The PDK used here is IHP SG13G2 with a modified .lib file: the timing, capacitance and power values were changed, while the .lef, .gds and wire RC files are unchanged. All results below are for the modified .lib, and differ from what the original PDK gives.

File: src/rtl/falu_sched.sv
// falu_sched: round-robin issue scheduler and FCSR0 owner for the shared FP ALU
// Optional feature macro FALU_SCHED_FLAGS_EN: ResFlags accumulate sticky into Fcsr0[20:16].
// Ports: Clk/Rest (sync, active-high); Req0*/Req1* requester handshake and payload;
//   FcsrWr* FCSR0 write handshake; Issue* registered issue slot; Fcsr0 current CSR;
//   ResFlags/Wb* writeback tagging; Busy ops in flight or write pending.
module falu_sched #(
    parameter int WIDTH_FALU = 32,
    parameter int LAT        = 3,
    parameter int REG_W      = 5,
    parameter int OP_W       = 8
) (
    input  logic                    Clk,
    input  logic                    Rest,
    input  logic                    Req0Valid,
    output logic                    Req0Ready,
    input  logic [OP_W-1:0]         Req0Op,
    input  logic [2*WIDTH_FALU-1:0] Req0Src1,
    input  logic [2*WIDTH_FALU-1:0] Req0Src2,
    input  logic [REG_W-1:0]        Req0Rd,
    input  logic                    Req1Valid,
    output logic                    Req1Ready,
    input  logic [OP_W-1:0]         Req1Op,
    input  logic [2*WIDTH_FALU-1:0] Req1Src1,
    input  logic [2*WIDTH_FALU-1:0] Req1Src2,
    input  logic [REG_W-1:0]        Req1Rd,
    input  logic                    FcsrWrValid,
    input  logic [WIDTH_FALU-1:0]   FcsrWrData,
    output logic                    FcsrWrReady,
    output logic                    IssueValid,
    output logic [OP_W-1:0]         IssueOp,
    output logic [2*WIDTH_FALU-1:0] IssueSrc1,
    output logic [2*WIDTH_FALU-1:0] IssueSrc2,
    output logic [WIDTH_FALU-1:0]   Fcsr0,
    input  logic [4:0]              ResFlags,
    output logic                    WbValid,
    output logic [REG_W-1:0]        WbRd,
    output logic                    WbReqId,
    output logic                    Busy
);
    localparam int CW = $clog2(LAT + 2);
    localparam int TW = REG_W + 2;
`ifdef FALU_SCHED_FLAGS_EN
    localparam logic [WIDTH_FALU-1:0] WR_MASK = WIDTH_FALU'(32'h001F_031F);
`else
    localparam logic [WIDTH_FALU-1:0] WR_MASK = WIDTH_FALU'(32'h0000_031F);
    logic unused_flags;
    assign unused_flags = ^ResFlags;
`endif

    typedef enum logic [1:0] {IDLE, DRAIN, WRITE} state_t;

    state_t          state, state_nxt;
    logic            ptr;
    logic            grant0, grant1;
    logic [CW-1:0]   inflight;
    logic [REG_W-1:0] issue_rd;
    logic            issue_id;
    logic [TW-1:0]   trk [LAT];

    always_ff @(posedge Clk) begin
        state <= Rest ? IDLE : state_nxt;
    end

    always_comb begin
        state_nxt   = state;
        Req0Ready   = 1'b0;
        Req1Ready   = 1'b0;
        FcsrWrReady = 1'b0;
        case (state)
            IDLE: begin
                if (FcsrWrValid) begin
                    state_nxt = DRAIN;
                end else begin
                    Req0Ready = ~ptr | ~Req1Valid;
                    Req1Ready = ptr | ~Req0Valid;
                end
            end
            DRAIN: state_nxt = (inflight == '0 && !IssueValid) ? WRITE : DRAIN;
            WRITE: begin
                state_nxt   = IDLE;
                FcsrWrReady = 1'b1;
            end
            default: state_nxt = IDLE;
        endcase
        if (Rest) begin
            Req0Ready   = 1'b0;
            Req1Ready   = 1'b0;
            FcsrWrReady = 1'b0;
        end
    end

    // With both valid exactly one ready is high, so at most one grant per cycle.
    assign grant0 = Req0Valid & Req0Ready;
    assign grant1 = Req1Valid & Req1Ready & ~grant0;

    always_ff @(posedge Clk) begin
        if (Rest) begin
            ptr        <= 1'b0;
            IssueValid <= 1'b0;
            IssueOp    <= '0;
            IssueSrc1  <= '0;
            IssueSrc2  <= '0;
            issue_rd   <= '0;
            issue_id   <= 1'b0;
            inflight   <= '0;
            Fcsr0      <= '0;
            for (int i = 0; i < LAT; i++) trk[i] <= '0;
        end else begin
            IssueValid <= grant0 | grant1;
            if (grant0 | grant1) begin
                ptr       <= grant0;
                IssueOp   <= grant0 ? Req0Op : Req1Op;
                IssueSrc1 <= grant0 ? Req0Src1 : Req1Src1;
                IssueSrc2 <= grant0 ? Req0Src2 : Req1Src2;
                issue_rd  <= grant0 ? Req0Rd : Req1Rd;
                issue_id  <= grant1;
            end
            trk[0] <= {IssueValid, issue_rd, issue_id};
            for (int i = 1; i < LAT; i++) trk[i] <= trk[i-1];
            inflight <= inflight + CW'(IssueValid) - CW'(WbValid);
            // The pipe is empty in WRITE, so a CSR write never meets a flag update.
            if (FcsrWrReady) Fcsr0 <= (Fcsr0 & ~WR_MASK) | (FcsrWrData & WR_MASK);
`ifdef FALU_SCHED_FLAGS_EN
            else if (WbValid) Fcsr0[20:16] <= Fcsr0[20:16] | ResFlags;
`endif
        end
    end

    assign {WbValid, WbRd, WbReqId} = trk[LAT-1];
    assign Busy = ~Rest & ((state != IDLE) | IssueValid | (inflight != '0));
endmodule
File: config.mk
export PLATFORM = ihp-sg13g2
export DESIGN_NAME = falu_sched
export DESIGN_NICKNAME = d
export VERILOG_FILES = /design/src/rtl/falu_sched.sv
export SDC_FILE = /design/constraint.sdc
export NUM_CORES = 1
export LEC_CHECK = 0
export BUFFER_PORTS_ARGS = -buffer_cell sg13g2_buf_4
export CORE_MARGIN = 25
export CORE_UTILIZATION = 32
export CTS_CLUSTER_SIZE = 6
export DETAILED_ROUTE_END_ITERATION = 12
export LIB_FILES = /design/modified/sg13g2_stdcell_typ_1p20V_25C.lib
export PLACE_DENSITY_LB_ADDON = 0.1
export SYNTH_ARGS = -nofsm -noshare
export SYNTH_HDL_FRONTEND = slang
export SYNTH_SLANG_ARGS = --single-unit
File: constraint.sdc
create_clock -name Clk -period 1.7 [get_ports Clk]
set_input_delay 0.34 -clock Clk [delete_from_list [all_inputs] [get_ports Clk]]
set_output_delay 0.34 -clock Clk [all_outputs]
set_load 0.01 [all_outputs]
File: ihp-sg13g2_excerpts/config.mk
# From ihp-sg13g2/config.mk (excerpt)
# The design's config.mk overrides what is set with ?=.
export DONT_USE_CELLS += \
sg13g2_lgcp_1 \
sg13g2_sighold \
sg13g2_slgcp_1 \
sg13g2_dfrbp_2
export IO_PLACER_V ?= Metal2
export IO_PLACER_H ?= Metal3
export CORE_MARGIN ?= 17.5
export PLACE_DENSITY ?= 0.65
export MIN_ROUTING_LAYER    ?= Metal2
export MAX_ROUTING_LAYER    ?= Metal5
File: ihp-sg13g2_excerpts/tech.lef
# From ihp-sg13g2/lef/sg13g2_tech.lef (excerpt)
LAYER Metal1
  TYPE ROUTING ;
  DIRECTION HORIZONTAL ;
  PITCH 0.42 ;
  WIDTH 0.16 ;
END Metal1
LAYER Metal2
  TYPE ROUTING ;
  DIRECTION VERTICAL ;
  PITCH 0.48 ;
  WIDTH 0.20 ;
END Metal2
LAYER Metal3
  TYPE ROUTING ;
  DIRECTION HORIZONTAL ;
  PITCH 0.42 ;
  WIDTH 0.20 ;
END Metal3
LAYER Metal4
  TYPE ROUTING ;
  DIRECTION VERTICAL ;
  PITCH 0.48 ;
  WIDTH 0.20 ;
END Metal4
LAYER Metal5
  TYPE ROUTING ;
  DIRECTION HORIZONTAL ;
  PITCH 0.42 ;
  WIDTH 0.20 ;
END Metal5
# From ihp-sg13g2/lef/sg13g2_stdcell.lef (excerpt)
SITE CoreSite
  CLASS CORE ;
  SIZE 0.48 BY 3.78 ;
END CoreSite
File: ihp-sg13g2_excerpts/setRC.tcl
# From ihp-sg13g2/setRC.tcl (excerpt)
# Resistance in kohm and capacitance in pF, per um of wire. Final timing uses extracted values instead.
set_layer_rc -layer Metal2 -resistance 2.53519E-03 -capacitance 1.69121E-04
set_layer_rc -layer Metal3 -resistance 1.54329E-03 -capacitance 1.82832E-04
set_layer_rc -layer Metal4 -resistance 6.31424E-04 -capacitance 1.66454E-04
set_layer_rc -layer Metal5 -resistance 6.84051E-04 -capacitance 8.57431E-05
set_wire_rc -signal -resistance 2.07259E-03 -capacitance 1.73072E-04
set_wire_rc -clock -resistance 2.48603E-03 -capacitance 1.44812E-04
File: ihp-sg13g2_excerpts/modified/cells.lib
/* modified .lib (not the original values) */
/* An excerpt, not the whole library; the values are the modified ones that the flow read. It holds,
   for a selection of cell families, the type with the most instances after synthesis of the first
   run. It also covers part of the worst setup path after synthesis of the first run. Some of that
   path's arcs have their delay table, with only the index points near the path's slews and loads.
   The other tables are samples, cut to their first index points. Everything else is left out. */
/* /design/modified/sg13g2_stdcell_typ_1p20V_25C.lib (modified) */
library (sg13g2_stdcell_typ_1p20V_25C) {
  delay_model : table_lookup;
  capacitive_load_unit (1,pf);
  leakage_power_unit : "1pW";
  time_unit : "1ns";
  voltage_unit : "1V";
  input_threshold_pct_fall : 50;
  input_threshold_pct_rise : 50;
  nom_voltage : 1.2;
  output_threshold_pct_fall : 50;
  output_threshold_pct_rise : 50;
  slew_lower_threshold_pct_fall : 20;
  slew_lower_threshold_pct_rise : 20;
  slew_upper_threshold_pct_fall : 80;
  slew_upper_threshold_pct_rise : 80;
  power_lut_template (POWER_7x7ds1) {
    variable_1 : input_transition_time;
    variable_2 : total_output_net_capacitance;
  }
  lu_table_template (TIMING_DELAY_7x7ds1) {
    variable_1 : input_net_transition;
    variable_2 : total_output_net_capacitance;
  }
  power_lut_template (passive_POWER_7x1ds1) {
    variable_1 : input_transition_time;
  }
  cell (sg13g2_a221oi_1) {
    area : 14.5152;
    cell_leakage_power : 295.191;
    pin (Y) {
      direction : "output";
      function : "!((A1*A2)+(B1*B2)+C1)";
      timing () {
        related_pin : "A1";
        timing_sense : negative_unate;
        timing_type : combinational;
        cell_rise (TIMING_DELAY_7x7ds1) {
          index_1 ("0.0186, 0.0966, 0.174");
          index_2 ("0.001, 0.0234");
          values ( \
            "0.0736851, 0.212071", \
            "0.0932445, 0.233082", \
            "0.10682, 0.24892" \
          );
        }
      }
    }
    pin (A1) {
      direction : "input";
      capacitance : 0.00243257;
    }
    pin (A2) {
      direction : "input";
      capacitance : 0.00246203;
    }
    pin (B1) {
      direction : "input";
      capacitance : 0.00239811;
    }
    pin (B2) {
      direction : "input";
      capacitance : 0.00247688;
    }
    pin (C1) {
      direction : "input";
      capacitance : 0.00234184;
    }
  }
  cell (sg13g2_and2_1) {
    area : 9.072;
    cell_leakage_power : 309.623;
    pin (X) {
      direction : "output";
      function : "(A*B)";
    }
    pin (A) {
      direction : "input";
      capacitance : 0.00216118;
    }
    pin (B) {
      direction : "input";
      capacitance : 0.0021557;
    }
  }
  cell (sg13g2_and3_1) {
    area : 12.7008;
    pin (X) {
      direction : "output";
      function : "(A*B*C)";
      timing () {
        related_pin : "B";
        timing_sense : positive_unate;
        timing_type : combinational;
        cell_rise (TIMING_DELAY_7x7ds1) {
          index_1 ("0.0966, 0.174, 0.3294");
          index_2 ("0.001, 0.0234");
          values ( \
            "0.16612, 0.26364", \
            "0.195272, 0.294924", \
            "0.238755, 0.34239" \
          );
        }
      }
    }
    pin (A) {
      direction : "input";
      capacitance : 0.00215536;
    }
    pin (B) {
      direction : "input";
      capacitance : 0.00213725;
    }
    pin (C) {
      direction : "input";
      capacitance : 0.00214411;
    }
  }
  cell (sg13g2_buf_1) {
    area : 7.2576;
    cell_leakage_power : 185.333;
    pin (X) {
      direction : "output";
      function : "A";
      internal_power () {
        related_pin : "A";
        rise_power (POWER_7x7ds1) {
          index_1 ("0.0186, 0.0966");
          index_2 ("0.001, 0.0234, 0.039");
          values ( \
            "0.00388581, 0.00416461, 0.00415745", \
            "0.00370127, 0.00392979, 0.00398202" \
          );
        }
      }
    }
    pin (A) {
      direction : "input";
      capacitance : 0.00181071;
    }
  }
  cell (sg13g2_buf_16) {
    area : 45.36;
    pin (X) {
      direction : "output";
      function : "A";
      timing () {
        related_pin : "A";
        timing_sense : positive_unate;
        timing_type : combinational;
        cell_rise (TIMING_DELAY_7x7ds1) {
          index_1 ("0.0186, 0.0966, 0.174");
          index_2 ("0.001, 0.3744, 0.624");
          values ( \
            "0.0610069, 0.141637, 0.189663", \
            "0.102035, 0.183966, 0.231891", \
            "0.128648, 0.212777, 0.260489" \
          );
        }
      }
    }
    pin (A) {
      direction : "input";
      capacitance : 0.0136399;
    }
  }
  cell (sg13g2_buf_8) {
    area : 23.5872;
    pin (X) {
      direction : "output";
      function : "A";
      timing () {
        related_pin : "A";
        timing_sense : positive_unate;
        timing_type : combinational;
        cell_rise (TIMING_DELAY_7x7ds1) {
          index_1 ("0.0186, 0.0966, 0.174");
          index_2 ("0.001, 0.1872");
          values ( \
            "0.0608987, 0.140295", \
            "0.10211, 0.182788", \
            "0.128921, 0.211739" \
          );
        }
      }
    }
    pin (A) {
      direction : "input";
      capacitance : 0.00685262;
    }
  }
  cell (sg13g2_dfrbpq_1) {
    area : 48.9888;
    cell_leakage_power : 1352.87;
    pin (Q) {
      direction : "output";
      function : "IQ";
      timing () {
        related_pin : "CLK";
        timing_sense : non_unate;
        timing_type : rising_edge;
        cell_rise (TIMING_DELAY_7x7ds1) {
          index_1 ("0.0186, 0.0966, 0.174");
          index_2 ("0.001, 0.0234");
          values ( \
            "0.157875, 0.223772", \
            "0.195822, 0.262299", \
            "0.221748, 0.288102" \
          );
        }
      }
    }
    pin (CLK) {
      direction : "input";
      capacitance : 0.00254811;
      internal_power () {
        rise_power (passive_POWER_7x1ds1) {
          index_1 ("0.0186, 0.0966");
          values ( \
            "0.0082851, 0.00799537" \
          );
        }
      }
    }
    pin (D) {
      direction : "input";
      capacitance : 0.00130605;
    }
    pin (RESET_B) {
      direction : "input";
      capacitance : 0.00467973;
    }
    ff (IQ,IQN) {
      clear : "RESET_B'";
      clocked_on : "CLK";
      next_state : "D";
    }
  }
  cell (sg13g2_inv_1) {
    area : 5.4432;
    cell_leakage_power : 151.208;
    pin (Y) {
      direction : "output";
      function : "!(A)";
      timing () {
        related_pin : "A";
        timing_sense : negative_unate;
        timing_type : combinational;
        cell_rise (TIMING_DELAY_7x7ds1) {
          index_1 ("0.0186, 0.0966");
          index_2 ("0.001, 0.0234");
          values ( \
            "0.0193308, 0.0798031", \
            "0.0374434, 0.119736" \
          );
        }
      }
    }
    pin (A) {
      direction : "input";
      capacitance : 0.00232263;
    }
  }
  cell (sg13g2_mux2_1) {
    area : 18.144;
    cell_leakage_power : 662.652;
    pin (X) {
      direction : "output";
      function : "(!S*A0)+(S*A1)";
      timing () {
        related_pin : "A0";
        timing_sense : positive_unate;
        timing_type : combinational;
        cell_rise (TIMING_DELAY_7x7ds1) {
          index_1 ("0.0186, 0.0966");
          index_2 ("0.001, 0.0234");
          values ( \
            "0.0777625, 0.147273", \
            "0.112718, 0.182556" \
          );
        }
      }
    }
    pin (A0) {
      direction : "input";
      capacitance : 0.00280836;
    }
    pin (A1) {
      direction : "input";
      capacitance : 0.00291346;
    }
    pin (S) {
      direction : "input";
      capacitance : 0.00510081;
    }
  }
  cell (sg13g2_nand2b_1) {
    area : 9.072;
    cell_leakage_power : 234.085;
    pin (Y) {
      direction : "output";
      function : "!(!A_N*B)";
      timing () {
        related_pin : "A_N";
        timing_sense : positive_unate;
        timing_type : combinational;
        cell_rise (TIMING_DELAY_7x7ds1) {
          index_1 ("0.0186, 0.0966, 0.174");
          index_2 ("0.001, 0.0234");
          values ( \
            "0.0625079, 0.141076", \
            "0.102529, 0.181782", \
            "0.12777, 0.207748" \
          );
        }
      }
    }
    pin (A_N) {
      direction : "input";
      capacitance : 0.00204038;
    }
    pin (B) {
      direction : "input";
      capacitance : 0.00275309;
    }
  }
  cell (sg13g2_nor2b_1) {
    area : 9.072;
    cell_leakage_power : 373.84;
    pin (Y) {
      direction : "output";
      function : "!(A+!B_N)";
      internal_power () {
        related_pin : "B_N";
        rise_power (POWER_7x7ds1) {
          index_1 ("0.0186, 0.0966");
          index_2 ("0.001, 0.0234, 0.039");
          values ( \
            "0.00419121, 0.00435187, 0.0043404", \
            "0.0040955, 0.00430116, 0.00439115" \
          );
        }
      }
    }
    pin (A) {
      direction : "input";
      capacitance : 0.00286501;
    }
    pin (B_N) {
      direction : "input";
      capacitance : 0.00222061;
    }
  }
  cell (sg13g2_nor2b_2) {
    area : 12.7008;
    pin (Y) {
      direction : "output";
      function : "!(A+!B_N)";
      timing () {
        related_pin : "B_N";
        timing_sense : positive_unate;
        timing_type : combinational;
        cell_rise (TIMING_DELAY_7x7ds1) {
          index_1 ("0.0186, 0.0966, 0.174");
          index_2 ("0.001, 0.0468");
          values ( \
            "0.0848419, 0.231101", \
            "0.125911, 0.272297", \
            "0.153176, 0.300419" \
          );
        }
      }
    }
    pin (A) {
      direction : "input";
      capacitance : 0.00555822;
    }
    pin (B_N) {
      direction : "input";
      capacitance : 0.00262686;
    }
  }
  cell (sg13g2_nor4_2) {
    area : 21.7728;
    pin (Y) {
      direction : "output";
      function : "!(A+B+C+D)";
      timing () {
        related_pin : "C";
        timing_sense : negative_unate;
        timing_type : combinational;
        cell_rise (TIMING_DELAY_7x7ds1) {
          index_1 ("0.0186, 0.0966");
          index_2 ("0.001, 0.0468, 0.078");
          values ( \
            "0.0988088, 0.395826, 0.595024", \
            "0.124378, 0.424039, 0.623839" \
          );
        }
        cell_fall (TIMING_DELAY_7x7ds1) {
          index_1 ("0.0186, 0.0966, 0.174");
          index_2 ("0.001, 0.0468, 0.078");
          values ( \
            "0.0297519, 0.0867623, 0.124265", \
            "0.0609107, 0.13762, 0.177702", \
            "0.0783365, 0.176836, 0.223241" \
          );
        }
      }
    }
    pin (A) {
      direction : "input";
      capacitance : 0.0056437;
    }
    pin (B) {
      direction : "input";
      capacitance : 0.00560282;
    }
    pin (C) {
      direction : "input";
      capacitance : 0.00555862;
    }
    pin (D) {
      direction : "input";
      capacitance : 0.00542329;
    }
  }
  cell (sg13g2_o21ai_1) {
    area : 9.072;
    cell_leakage_power : 235.55;
    pin (Y) {
      direction : "output";
      function : "!((A1+A2)*B1)";
      timing () {
        related_pin : "A1";
        timing_sense : negative_unate;
        timing_type : combinational;
        cell_rise (TIMING_DELAY_7x7ds1) {
          index_1 ("0.0186, 0.0966, 0.174");
          index_2 ("0.001, 0.0234, 0.039");
          values ( \
            "0.0715204, 0.239281, 0.354153", \
            "0.102023, 0.273954, 0.389129", \
            "0.121856, 0.303629, 0.419225" \
          );
        }
      }
    }
    pin (A1) {
      direction : "input";
      capacitance : 0.00364127;
    }
    pin (A2) {
      direction : "input";
      capacitance : 0.00360785;
    }
    pin (B1) {
      direction : "input";
      capacitance : 0.0034664;
    }
  }
  cell (sg13g2_tiehi) {
    area : 7.2576;
    cell_leakage_power : 108.584;
    pin (L_HI) {
      direction : "output";
      function : "1";
    }
  }
  cell (sg13g2_xnor2_1) {
    area : 14.5152;
    cell_leakage_power : 412.906;
    pin (Y) {
      direction : "output";
      function : "!(A^B)";
      timing () {
        related_pin : "A";
        timing_sense : non_unate;
        timing_type : combinational;
        cell_rise (TIMING_DELAY_7x7ds1) {
          index_1 ("0.0186, 0.0966");
          index_2 ("0.001, 0.0234");
          values ( \
            "0.0380773, 0.13049", \
            "0.0573565, 0.153008" \
          );
        }
      }
    }
    pin (A) {
      direction : "input";
      capacitance : 0.00584666;
    }
    pin (B) {
      direction : "input";
      capacitance : 0.00529184;
    }
  }
}
The following results are with the modified .lib, not the original.
# --- Word-level counts from Yosys, hierarchy flattened ---
# Memories as Yosys holds them, arrays and structs flattened.
# Index checks and enable logic that the tools add are counted.
totals:
  register_bits: 181
  mem_bits_rw: 21
  wordCells: 61
  mem_count: 1
memory_table:
  columns: ["name", "depth", "word_bits", "rd", "rd_clocked_by_memory_dff", "wr", "line_no", "source"]
  rows:
  - ["trk", 3, 7, 3, 0, 3, "58", "logic [TW-1:0] trk [LAT];"]
classes:
  n_addsub: 2
  eq_ne: 3
  n_mux: 21
  bitwise: 18
  reduce_logical: 6
ops:
  columns: ["operator", "n"]
  rows:
  - ["$mux 64", 2]
  - ["$or 32x10->32", 1]
  - ["$mux 7", 3]
  - ["$mux 1", 11]
  - ["$mux 8", 1]
  - ["$or 1x1->1", 8]
  - ["$mux 5", 1]
  - ["$not 1->1", 5]
  - ["$and 1x1->1", 4]
  - ["$mux 2", 2]
  - ["$pmux 2 s2", 1]
  - ["$add 3x1->3", 1]
  - ["$logic_not 3->1", 1]
  - ["$reduce_bool 3->1", 1]
  - ["$sub 3x1->3", 1]
  - ["$eq 2x1->1 const B", 1]
  - ["$eq 2x2->1 const B", 1]
  - ["$logic_not 2->1", 1]
  - ["$ne 2x2->1 const B", 1]
  - ["$reduce_bool 2->1", 1]
  - ["$logic_and 1x1->1", 1]
  - ["$logic_not 1->1", 1]

# --- Logic depth before layout (Yosys ltp) ---
# Gate-level depths: netlist of the first run.
depth:
  ltp_word: 9
  depth_mapped: 8

# --- Worst setup path after synthesis of the first run ---
# OpenSTA, ideal clock, no wires.
synth_timing:
  path_kind: "input to register"
  from: "input port Rest"
  to: "register IssueSrc1[0]"
  t_arrival_ns: 1.239
  path_slack_ns: 0.324
  path_stages: 8
  path_buffers: 4
  cell_sequence: "buf_16 nor4_2 and3_1 buf_8 buf_16 buf_16 nor2b_2 nor4_2"
synth_between:
  elab_chain_len: 5
  elab_cells_between_ends: 8
  cone_classes: "mux (3); bitwise (5)"
synth_lines:
  columns: ["item", "line_no", "source"]
  rows:
  - ["start: declaration", "13", "input logic Rest,"]
  - ["$mux 1", "85", "if (Rest) begin"]
  - ["$and 1x1->1", "93", "assign grant0 = Req0Valid & Req0Ready;"]
  - ["$not 1->1", "94", "assign grant1 = Req1Valid & Req1Ready & ~grant0;"]
  - ["$and 1x1->1", "94", null]
  - ["$or 1x1->1", "110", "if (grant0 | grant1) begin"]
  - ["end signal: assignment", "113", "IssueSrc1 <= grant0 ? Req0Src1 : Req1Src1;"]
  - ["end: declaration", "31", "output logic [2*WIDTH_FALU-1:0] IssueSrc1,"]
# Parallel ways exist; a longest one is shown, timed or not.
# A chain may end at the register's enable or synchronous reset.

# --- Worst setup path after layout of the first run ---
layout_timing:
  from: "register state[0]"
  to: "output port Req1Ready"
layout_between:
  elab_chain_len: 3
layout_lines:
  columns: ["item", "line_no", "source"]
  rows:
  - ["start: declaration", "52", "state_t state, state_nxt;"]
  - ["start signal: assignment", "61", "state <= Rest ? IDLE : state_nxt;"]
  - ["$logic_not 2->1", "69", "case (state)"]
  - ["$mux 1", "69", null]
  - ["$mux 1", "85", null]
  - ["end: declaration", "21", "output logic Req1Ready,"]
# Every way passes these cells.

# --- The excerpt's cells in the synthesized netlist of the first run ---
synth_cell_usage:
  columns: ["cell", "n", "area_um2"]
  rows:
  - ["nor2b_1", 210, 1905.1]
  - ["dfrbpq_1", 177, 8671.0]
  - ["nor4_2", 81, 1763.6]
  - ["nor2b_2", 80, 1016.1]
  - ["buf_1", 60, 435.5]
  - ["nand2b_1", 15, 136.1]
  - ["inv_1", 12, 65.3]
  - ["buf_16", 11, 499.0]
  - ["o21ai_1", 8, 72.6]
  - ["buf_8", 7, 165.1]
  - ["a221oi_1", 5, 72.6]
  - ["and2_1", 4, 36.3]
  - ["xnor2_1", 2, 29.0]
  - ["and3_1", 2, 25.4]
  - ["mux2_1", 1, 18.1]
  - ["tiehi", 1, 7.3]
  - ["other types (12)", 249, 2151.8]
  - ["total", 925, 17069.8]

# --- Worst setup path after synthesis of the first run, arc by arc ---
# OpenSTA, ideal clock, no wires.
synth_path_start:
  path_kind: "input to register"
  port_arrival_ns: 0.3400
synth_path_arcs:
  columns: ["cell", "pins", "edge_in_out", "input_slew_ns", "fanout", "load_cap_pF", "arc_delay_ns"]
  rows:
  - ["buf_16", "A->X", "fall->fall", 0.0000, 10, 0.0261, 0.0640]
  - ["nor4_2", "C->Y", "fall->rise", 0.0221, 5, 0.0129, 0.1771]
  - ["and3_1", "B->X", "rise->rise", 0.1826, 1, 0.0070, 0.2243]
  - ["buf_8", "A->X", "rise->rise", 0.0642, 7, 0.0557, 0.1085]
  - ["buf_16", "A->X", "rise->rise", 0.0463, 10, 0.1154, 0.1005]
  - ["buf_16", "A->X", "rise->rise", 0.0472, 10, 0.0267, 0.0816]
  - ["nor2b_2", "B_N->Y", "rise->rise", 0.0240, 1, 0.0056, 0.1023]
  - ["nor4_2", "C->Y", "rise->fall", 0.0456, 1, 0.0013, 0.0410]
synth_capture:
  t_arrival_ns: 1.2394
  required_time_ns: 1.5629
  path_slack_ns: 0.3235

The following results are with the modified .lib, not the original.
==> reports/summary.md, run 1 <==
The run finished, with violations left. The final reports fail on max-fanout violations. Wire segments on Metal3 add up to 24450 µm in the final route. The area of the core region is 52250 µm². The Metal4 capacity usage during global routing is 0.1172%. Using the TritonRoute via totals, the vias-per-cell ratio works out to 4.891. The synthesized design devotes to its leading area cell type 50.80% of total area.

Cell internal power was estimated by the tool at 7274 µW. The largest single stage delay on the critical path is 0.24 ns. The TritonCTS sink count is 177.

The H-tree generated during clock tree synthesis spans 5 levels. Destination of the worst hold path: issue_rd[0]. The routed layout has 8119 vias. The tools report the worst clock skew as 0.007499 ns.

The post-synthesis sequential element count is 177. For the remaining global-route overflow, the log shows 0. The layer flagged by global routing as most heavily used is Metal2.

The number of max-fanout violations in the final report is 1, and the number of max-slew violations in the final report is 0. The flip-flop cell with the highest count after synthesis was dfrbpq_1. The first detailed-routing pass took 4 iterations. The post-route netlist has 42.83% of its cells at a drive strength greater than 1. For this configuration, the core starts out at a cell density of 32.67%. The worst supply voltage drop on vdd is 14180 µV, and the mean area per synthesized cell is 18.45 µm². On the final layout, the worst hold slack is 0.1275 ns. Summed over all instances, the cell type with the most area after synthesis is dfrbpq_1.

The floorplan step defined a die boundary enclosing 78940 µm². The power density over the cells was 352.7 nW/µm². In this run the post-CTS setup repair buffer count came out at 0. For the minimum setup slack in the final design, the log shows 0.1686 ns.

STA classifies the critical path endpoint as an output port. After synthesis, flip-flops and latches occupy 50.80% of the total area. In this run the worst path has a maximum fanout of 7. The tools report the number of standard cells after synthesis as 925. The cell with the largest stage delay on the worst path is dfrbpq_1.

The number of tap cells inserted is 0. The worst register-to-register path has a setup slack of 0.21 ns. The root buffer cell is buf_8.

Sum of routed wire length over all layers: 51440 µm. The port buffer count is 448, and the count of cells along the worst register-to-register path is 7. The routed length per instance works out to 30.99 µm.

Compared with the post-synthesis result, the final layout area differs by 54.35%. Placement-stage worst setup slack: 0.01384 ns. STA classifies the critical path startpoint as a flip-flop.

Final clock period utilization by the worst path: 90.08%. The via count of the first global-routing pass is 9207, and the pin count of the biggest net entering global routing is 17. For this design the static power due to leakage is 3.508 µW. Data on the critical path arrives at its endpoint at 1.19 ns. In the routed design, unresolved DRC markers number 0. The run gives 236 as the DRC marker count from the first detailed-route iteration. Yosys attributes the largest share of cell area to dfrbpq_1 (51%), nor2b_1 (11%), nor4_2 (10%).

For the pin with the worst max-slew slack, the measured transition is 0.3354 ns. The initial antenna violation count came out at 0. For this block, wires on Metal2 add up to 26110 µm.

In this run the power spent charging and discharging nets is 2017 µW. For the total negative setup slack, the log shows 0 ns. After synthesis, the most frequently instantiated cells are nor2b_1 (210), dfrbpq_1 (177), nor2_1 (149), nor4_2 (81), nor2b_2 (80). The clock network accounts for 37.0% of the total power. The number of standard-cell rows in the floorplan is 60, and the number of stages on the worst hold path is 3. Registers are responsible for 49.3% of the overall power. Overall power consumption after layout is estimated at 9294 µW.

The mapped netlist covers 17070 µm². Based on the critical path, the design can be clocked at up to 653.0 MHz. In this run switching power makes up 21.70% of total power. The count of cells resized by post-cts repair is 0. For the finished layout, the period the worst path requires is 1.531 ns. In this run the most critical hold path is launched from Req0Rd[0]. Yosys printed 2 warnings.

The distinct cell type count of the synthesized netlist came out at 28. The number of hold buffers added after CTS was 0. The number of setup violations in the final report came out at 0. The width of the die was 281.0 µm.

At the end of routability-driven placement, the weighted congestion stood at 0.5918. In this run the critical register-to-register path is captured at IssueSrc2[28]. Required time reported for the critical path endpoint: 1.36 ns. Setup repair after global routing left no endpoint under its margin. Global routing used 14.75% of the available Metal3 tracks. After the last flow step, the layout net total stands at 1971. Among all cell types in the netlist, the one instantiated most often is nor2b_1. The path class of the tightest hold or removal check is in2reg. The count of nets left with antenna violations once routing finished came out at 0. The worst pin sits at a relative slew slack of 86.62%. Buffers inserted during clock tree synthesis total 49. The signal on the critical path passes through nor4_2 > buf_1 > and2_1 > buf_4.

The worst register-to-register path begins at state[0]. In this run the count of I/O pins placed on the die edge is 504. The Metal2 usage in global routing is 19.38%, and the half-perimeter wire length after placement is 43900 µm. The tools report the source-to-sink clock delay at the later pin of the worst-skew pair as 0.38 ns. The number of antenna diodes is 0, and the total count of hold-check failures in the final report is 0. TritonCTS built the clock tree. The die is 281.0 µm tall. The worst setup path is of the reg2out kind. The run gives 73560 µm as the global-route wire length before repair.

Clock-pin slew was measured on the worst setup and hold paths at 0.03 ns. The run gives 3 as the number of buffers on the longest clock path. Detailed routing placed a total of 883 µm of wire on Metal4. The tool flagged a number of max-cap violations equal to 0. The overall fraction of global-route tracks in use is 8.458%.

Combinational logic is responsible for 13.7% of the overall power.
power by group through the flow:
stage | Sequential (µW) | Clock (µW) | Combinational [µW]
6_report | 4590 | 3440 | 1270
5_1_grt | 4610 | 3720 | 1410
4_1_cts | 4590 | 3530 | 1290
3_3_place_gp | 4620 | 0 | 1280
3_5_place_dp | 4630 | 0 | 1280
2_1_floorplan | 4650 | 0 | 608
layer usage:
| layer | part of all wire (%) | vias up |
|---|---|---|
| Metal1 | - | 4438 |
| Metal2 | 51 | 3624 |
| Metal4 | 1.7 | 0 |
| Metal5 | 0 | - |
| Metal3 | 48 | 57 |
cells by family after synthesis:
logic type / count (synthesis) / synth area share [%]
AOI/OAI and AO/OA: 17 / 1.073
DFF: 177 / 50.80
and+or+nand+nor: 612 / 39.25
xor gates and xnor gates: 4 / 0.3401
muxes: 1 / 0.1063
buffers and inverters: 112 / 8.344
other: 2 / 0.08503
flip-flops by register name (all words and copies together), names as in the netlist:
register    cells
inflight        3
IssueSrc2      64
trk            21
Fcsr0           7
IssueOp         8
IssueValid      1
ptr             1
state           2
issue_rd        5
IssueSrc1      64
issue_id        1
cells in the final DEF (no fill, tap or decap), drive strengths merged, types with 4 or more instances in the layout:
master	netlist	layout
a221oi	5	5
and2	4	4
buf	100	635
dfrbpq	177	177
inv	12	12
nand2	9	9
nand2b	15	15
nor2	149	149
nor2b	290	290
nor4	137	137
o21ai	8	8
tiehi	1	177
tielo	1	25
stage by stage:
stage,std cells,util [%],cell area [µm²]
global route,1660,50.42,26350
finish,1660,50.42,26350
floorplan,1125,-,18520
CTS,1660,50.42,26350
detailed placement,1596,47.13,24630
global placement,1596,47.13,24630
cell type report:
class | count | area (µm²)
Fill cell | 3009 | 25910
Sequential cell | 177 | 8671
Timing Repair Buffer | 571 | 7463
Multi-Input combinational cell | 634 | 6960
Clock buffer | 64 | 1722
Tie cell | 202 | 1466
Inverter | 12 | 65.32
worst max-delay path: cells and delay by family, from the launching register on:
family / cells / cell delay, ns
buffers and inverters: 2 / 0.26
AND/OR/NAND/NOR: 2 / 0.32
flip-flops: 1 / 0.24
worst max path at each step:
stage / end / slack (ns) / start
after global routing: IssueSrc2[47] / 0.007 / state[0]
final: Req1Ready / 0.17 / state[0]
after detailed placement: IssueSrc2[28] / 0.01 / FcsrWrValid
after CTS: Req1Ready / 0.12 / state[0]
after floorplan: IssueSrc1[0] / 0.32 / Rest
after global placement: IssueSrc2[1] / 0.0007 / FcsrWrValid
No activity file was read; power rests on OpenSTA's default activity.
==> inputs of run 2 (changes only) <==
--- a/config.mk
+++ b/config.mk
@@ -5,7 +5,7 @@
 export SDC_FILE = /design/constraint.sdc
 export NUM_CORES = 1
 export LEC_CHECK = 0
-export BUFFER_PORTS_ARGS = -buffer_cell sg13g2_buf_4
+export BUFFER_PORTS_ARGS = -buffer_cell sg13g2_buf_2
 export CORE_MARGIN = 25
 export CORE_UTILIZATION = 32
 export CTS_CLUSTER_SIZE = 6
The following results are with the modified .lib, not the original.
==> run 2 against run 1 <==
The run still ends with max-fanout violations unresolved. Highest routed layer unchanged. Wire length is 0.82% lower. Sequential power about the same. Via count is essentially flat. Largest power group unchanged. Sequential share of layout area is 3.4 points higher.
==> reports/summary.md, run 2 (synthesis gave the netlist of run 1 again) <==
The flow ran to the end, but the final reports show violations. The checks that failed: max-fanout violations. The min-delay analysis places its worst path in the category in2reg. Clock transition time at the flip-flop clock pins of the worst setup and hold paths: 0.03 ns.

Most frequent standard cell in the layout excluding fill and tap cells: buf_2. Initial antenna violation count: 0. The run gives 0 as the number of tap cells inserted. The tools report the critical path capture point type as a flip-flop. The area growth from synthesis to layout was 39.92%; the global-route wire length before repair was 72670 µm.

Global routing used 8.297% of the available tracks. Count of nets after finishing: 1967. The largest registers in the layout are IssueSrc1 x64, IssueSrc2 x64, trk x21. The post-route netlist has 42.93% of its cells at a drive strength greater than 1.

The internal power of the cells totals 7106 µW. In the detailed route, the total length drawn on Metal4 is 426 µm. The total negative setup slack is 0 ns, and the average vias per placed instance is 4.906. The wire length on Metal2 was 26050 µm. The half-perimeter wire length after placement was 43100 µm; the final core utilization was 45.71%. TritonCTS built the clock tree. The tools report the source-to-sink clock delay at the later pin of the worst-skew pair as 0.38 ns. For the area of the core region, the log shows 52250 µm². In this run, flip-flops and latches consume 50.3% of the power.

Slew at the pin with the worst max-slew slack: 0.3000 ns. The total net switching power was 2005 µW; the final estimated routing congestion in global placement was 0.5916. The number of placed instances, taps included, is 1591. The total count of hold-check failures in the final report was 0. After detailed routing, the number of remaining DRC violations is 0.

At the worst endpoint, the required time is 1.94 ns. The critical path is of the reg2reg type. Net switching is 22.00% of the power. The clock network is responsible for 37.6% of the overall power. For the clock buffer count from CTS, the log shows 49.

Remaining global-route overflow: 0. The register area is 8671 µm². The final clock period utilization by the worst path works out to 92.28%.

For the area used by multi-input combinational logic, the log shows 6967 µm². The leakage power figure came out at 3.654 µW. Traced cell by cell, the critical path runs through nor4_2 > and3_1 > buf_2 > buf_2 > buf_1 > nor2b_2 > nor4_2. The H-tree generated during clock tree synthesis spans 5 levels.

For this configuration, the core starts out at a cell density of 32.67%. In this run the worst setup path begins at state[0]. The number of antenna diodes came out at 0.

The power density over the cells came out at 381.6 nW/µm². VDD sags by at most 4935 µV. In this run, the number of DRC markers left after iteration 0 of detailed routing was 311.

Worst clock skew: 0.008703 ns. Summing over every cut layer, the via total after detailed routing is 8125. The worst slew slack as a fraction of its limit was 88.04%; the worst path arrival time was 1.81 ns.

Wires add up to 51020 µm. Width of the die: 281.0 µm. For the pin count of the biggest net entering global routing, the log shows 17. The worst setup path is launched from a flip-flop.

The logs give 5 for the detailed-routing iteration count for the pre-antenna-repair pass and 0 for the number of setup violations in the final report. The run gives 3 as the number of buffers on the longest clock path. The highest net fanout along the worst path came out at 7. The tools report the number of max-fanout violations in the final report as 1.

The root buffer cell is buf_8. In this design, the stage delay of the slowest critical-path cell is 0.26 ns. The total I/O pin count came out at 504. Timing would allow up to 637.4 MHz. The design draws 9114 µW. The tools report the number of standard-cell rows in the floorplan as 60. The die is 281.0 µm tall. The number of max-slew violations in the final report is 0.

The floorplan step defined a die boundary enclosing 78940 µm². The count of cells in the finished layout, fillers not included, comes to 1656. In the detailed route, the total length drawn on Metal3 is 24540 µm. Max-cap violations in this run came to 0. Reg-to-reg startpoint: state[0]. The logs give 0 for the count of nets left with antenna violations after detail routing and 9229 for the via count of the first global-routing pass. Leaving out fill and tap cells, the most frequent cells in the layout are buf_2 (484), nor2b_1 (210), dfrbpq_1 (177), tiehi (177), nor2_1 (149). The count of buffers added on input and output ports is 448. The combinational cell fraction of total power was 12.1%. The largest individual stage delay along the critical path comes from the cell and3_1. The tools report the TritonCTS sink count as 177. After detailed routing, the average wire length per cell comes to 30.81 µm.

The final critical delay including setup and external delays was 1.569 ns; the number of fill cells was 3288. In this run the most critical hold path is launched from Req0Rd[0].
-- run 2: cell count changes in the layout (fill, tap and decap cells not counted), sizes merged --
cell	delta
buf	-4
-- run 2: power groups by stage --
stage	combinational, µW	clock, µW	sequential [µW]
floorplan	608	0	4650
global placement	1100	0	4610
detailed placement	1110	0	4620
CTS	1110	3530	4580
global route	1240	3710	4600
finish	1100	3430	4580
-- run 2: layer usage --
metal | track usage [%] | up-vias | share of wire, %
Metal2 | 18.88 | 3646 | 51
Metal1 | - | 4431 | -
Metal4 | 0.06928 | 0 | 0.83
Metal5 | 0 | - | 0
Metal3 | 14.61 | 48 | 48
-- run 2: layout make-up --
| class | count | share of cell area, % |
|---|---|---|
| Tie cell | 202 | 6.138 |
| Clock buffer | 64 | 7.209 |
| Multi-Input combinational cell | 634 | 29.17 |
| Sequential cell | 177 | 36.30 |
| Inverter | 12 | 0.2735 |
| Timing Repair Buffer | 567 | 20.91 |
-- run 2: worst paths after layout --
check / endpoint / cells past startpoint / slack, ns
worst min-delay path: issue_rd[0] / 3 / 0.12
worst max register to register: IssueSrc2[17] / 7 / 0.13
worst min register to register: trk[0][15] / 1 / 0.26
worst max-delay path: IssueSrc2[17] / 7 / 0.13
-- run 2: stage by stage --
| step | setup WS [ns] | hold WS (ns) | area [µm²] |
|---|---|---|---|
| floorplan | 0.3235 | 0.2530 | 18520 |
| global placement | -0.07728 | 0.2548 | 22130 |
| detailed placement | -0.05362 | 0.2565 | 22130 |
| CTS | 0.06638 | 0.08390 | 23850 |
| global route | -0.0009150 | 0.08829 | 23880 |
| finish | 0.1312 | 0.1208 | 23880 |
-- run 2: worst max-delay path: cells and delay by family, from the launching register on --
| family | cells | cell delay, ns |
|---|---|---|
| and+or+nand+nor | 4 | 0.68 |
| DFF | 1 | 0.25 |
| buffers and inverters | 3 | 0.50 |
-- run 2: timing repair --
item | in CTS | in global routing
hold buffers | 0 | 0
endpoints found under the setup margin | 0 | 72
endpoints found under the hold margin | 0 | 0
setup buffers | 0 | 1
gates resized for setup | 0 | 10
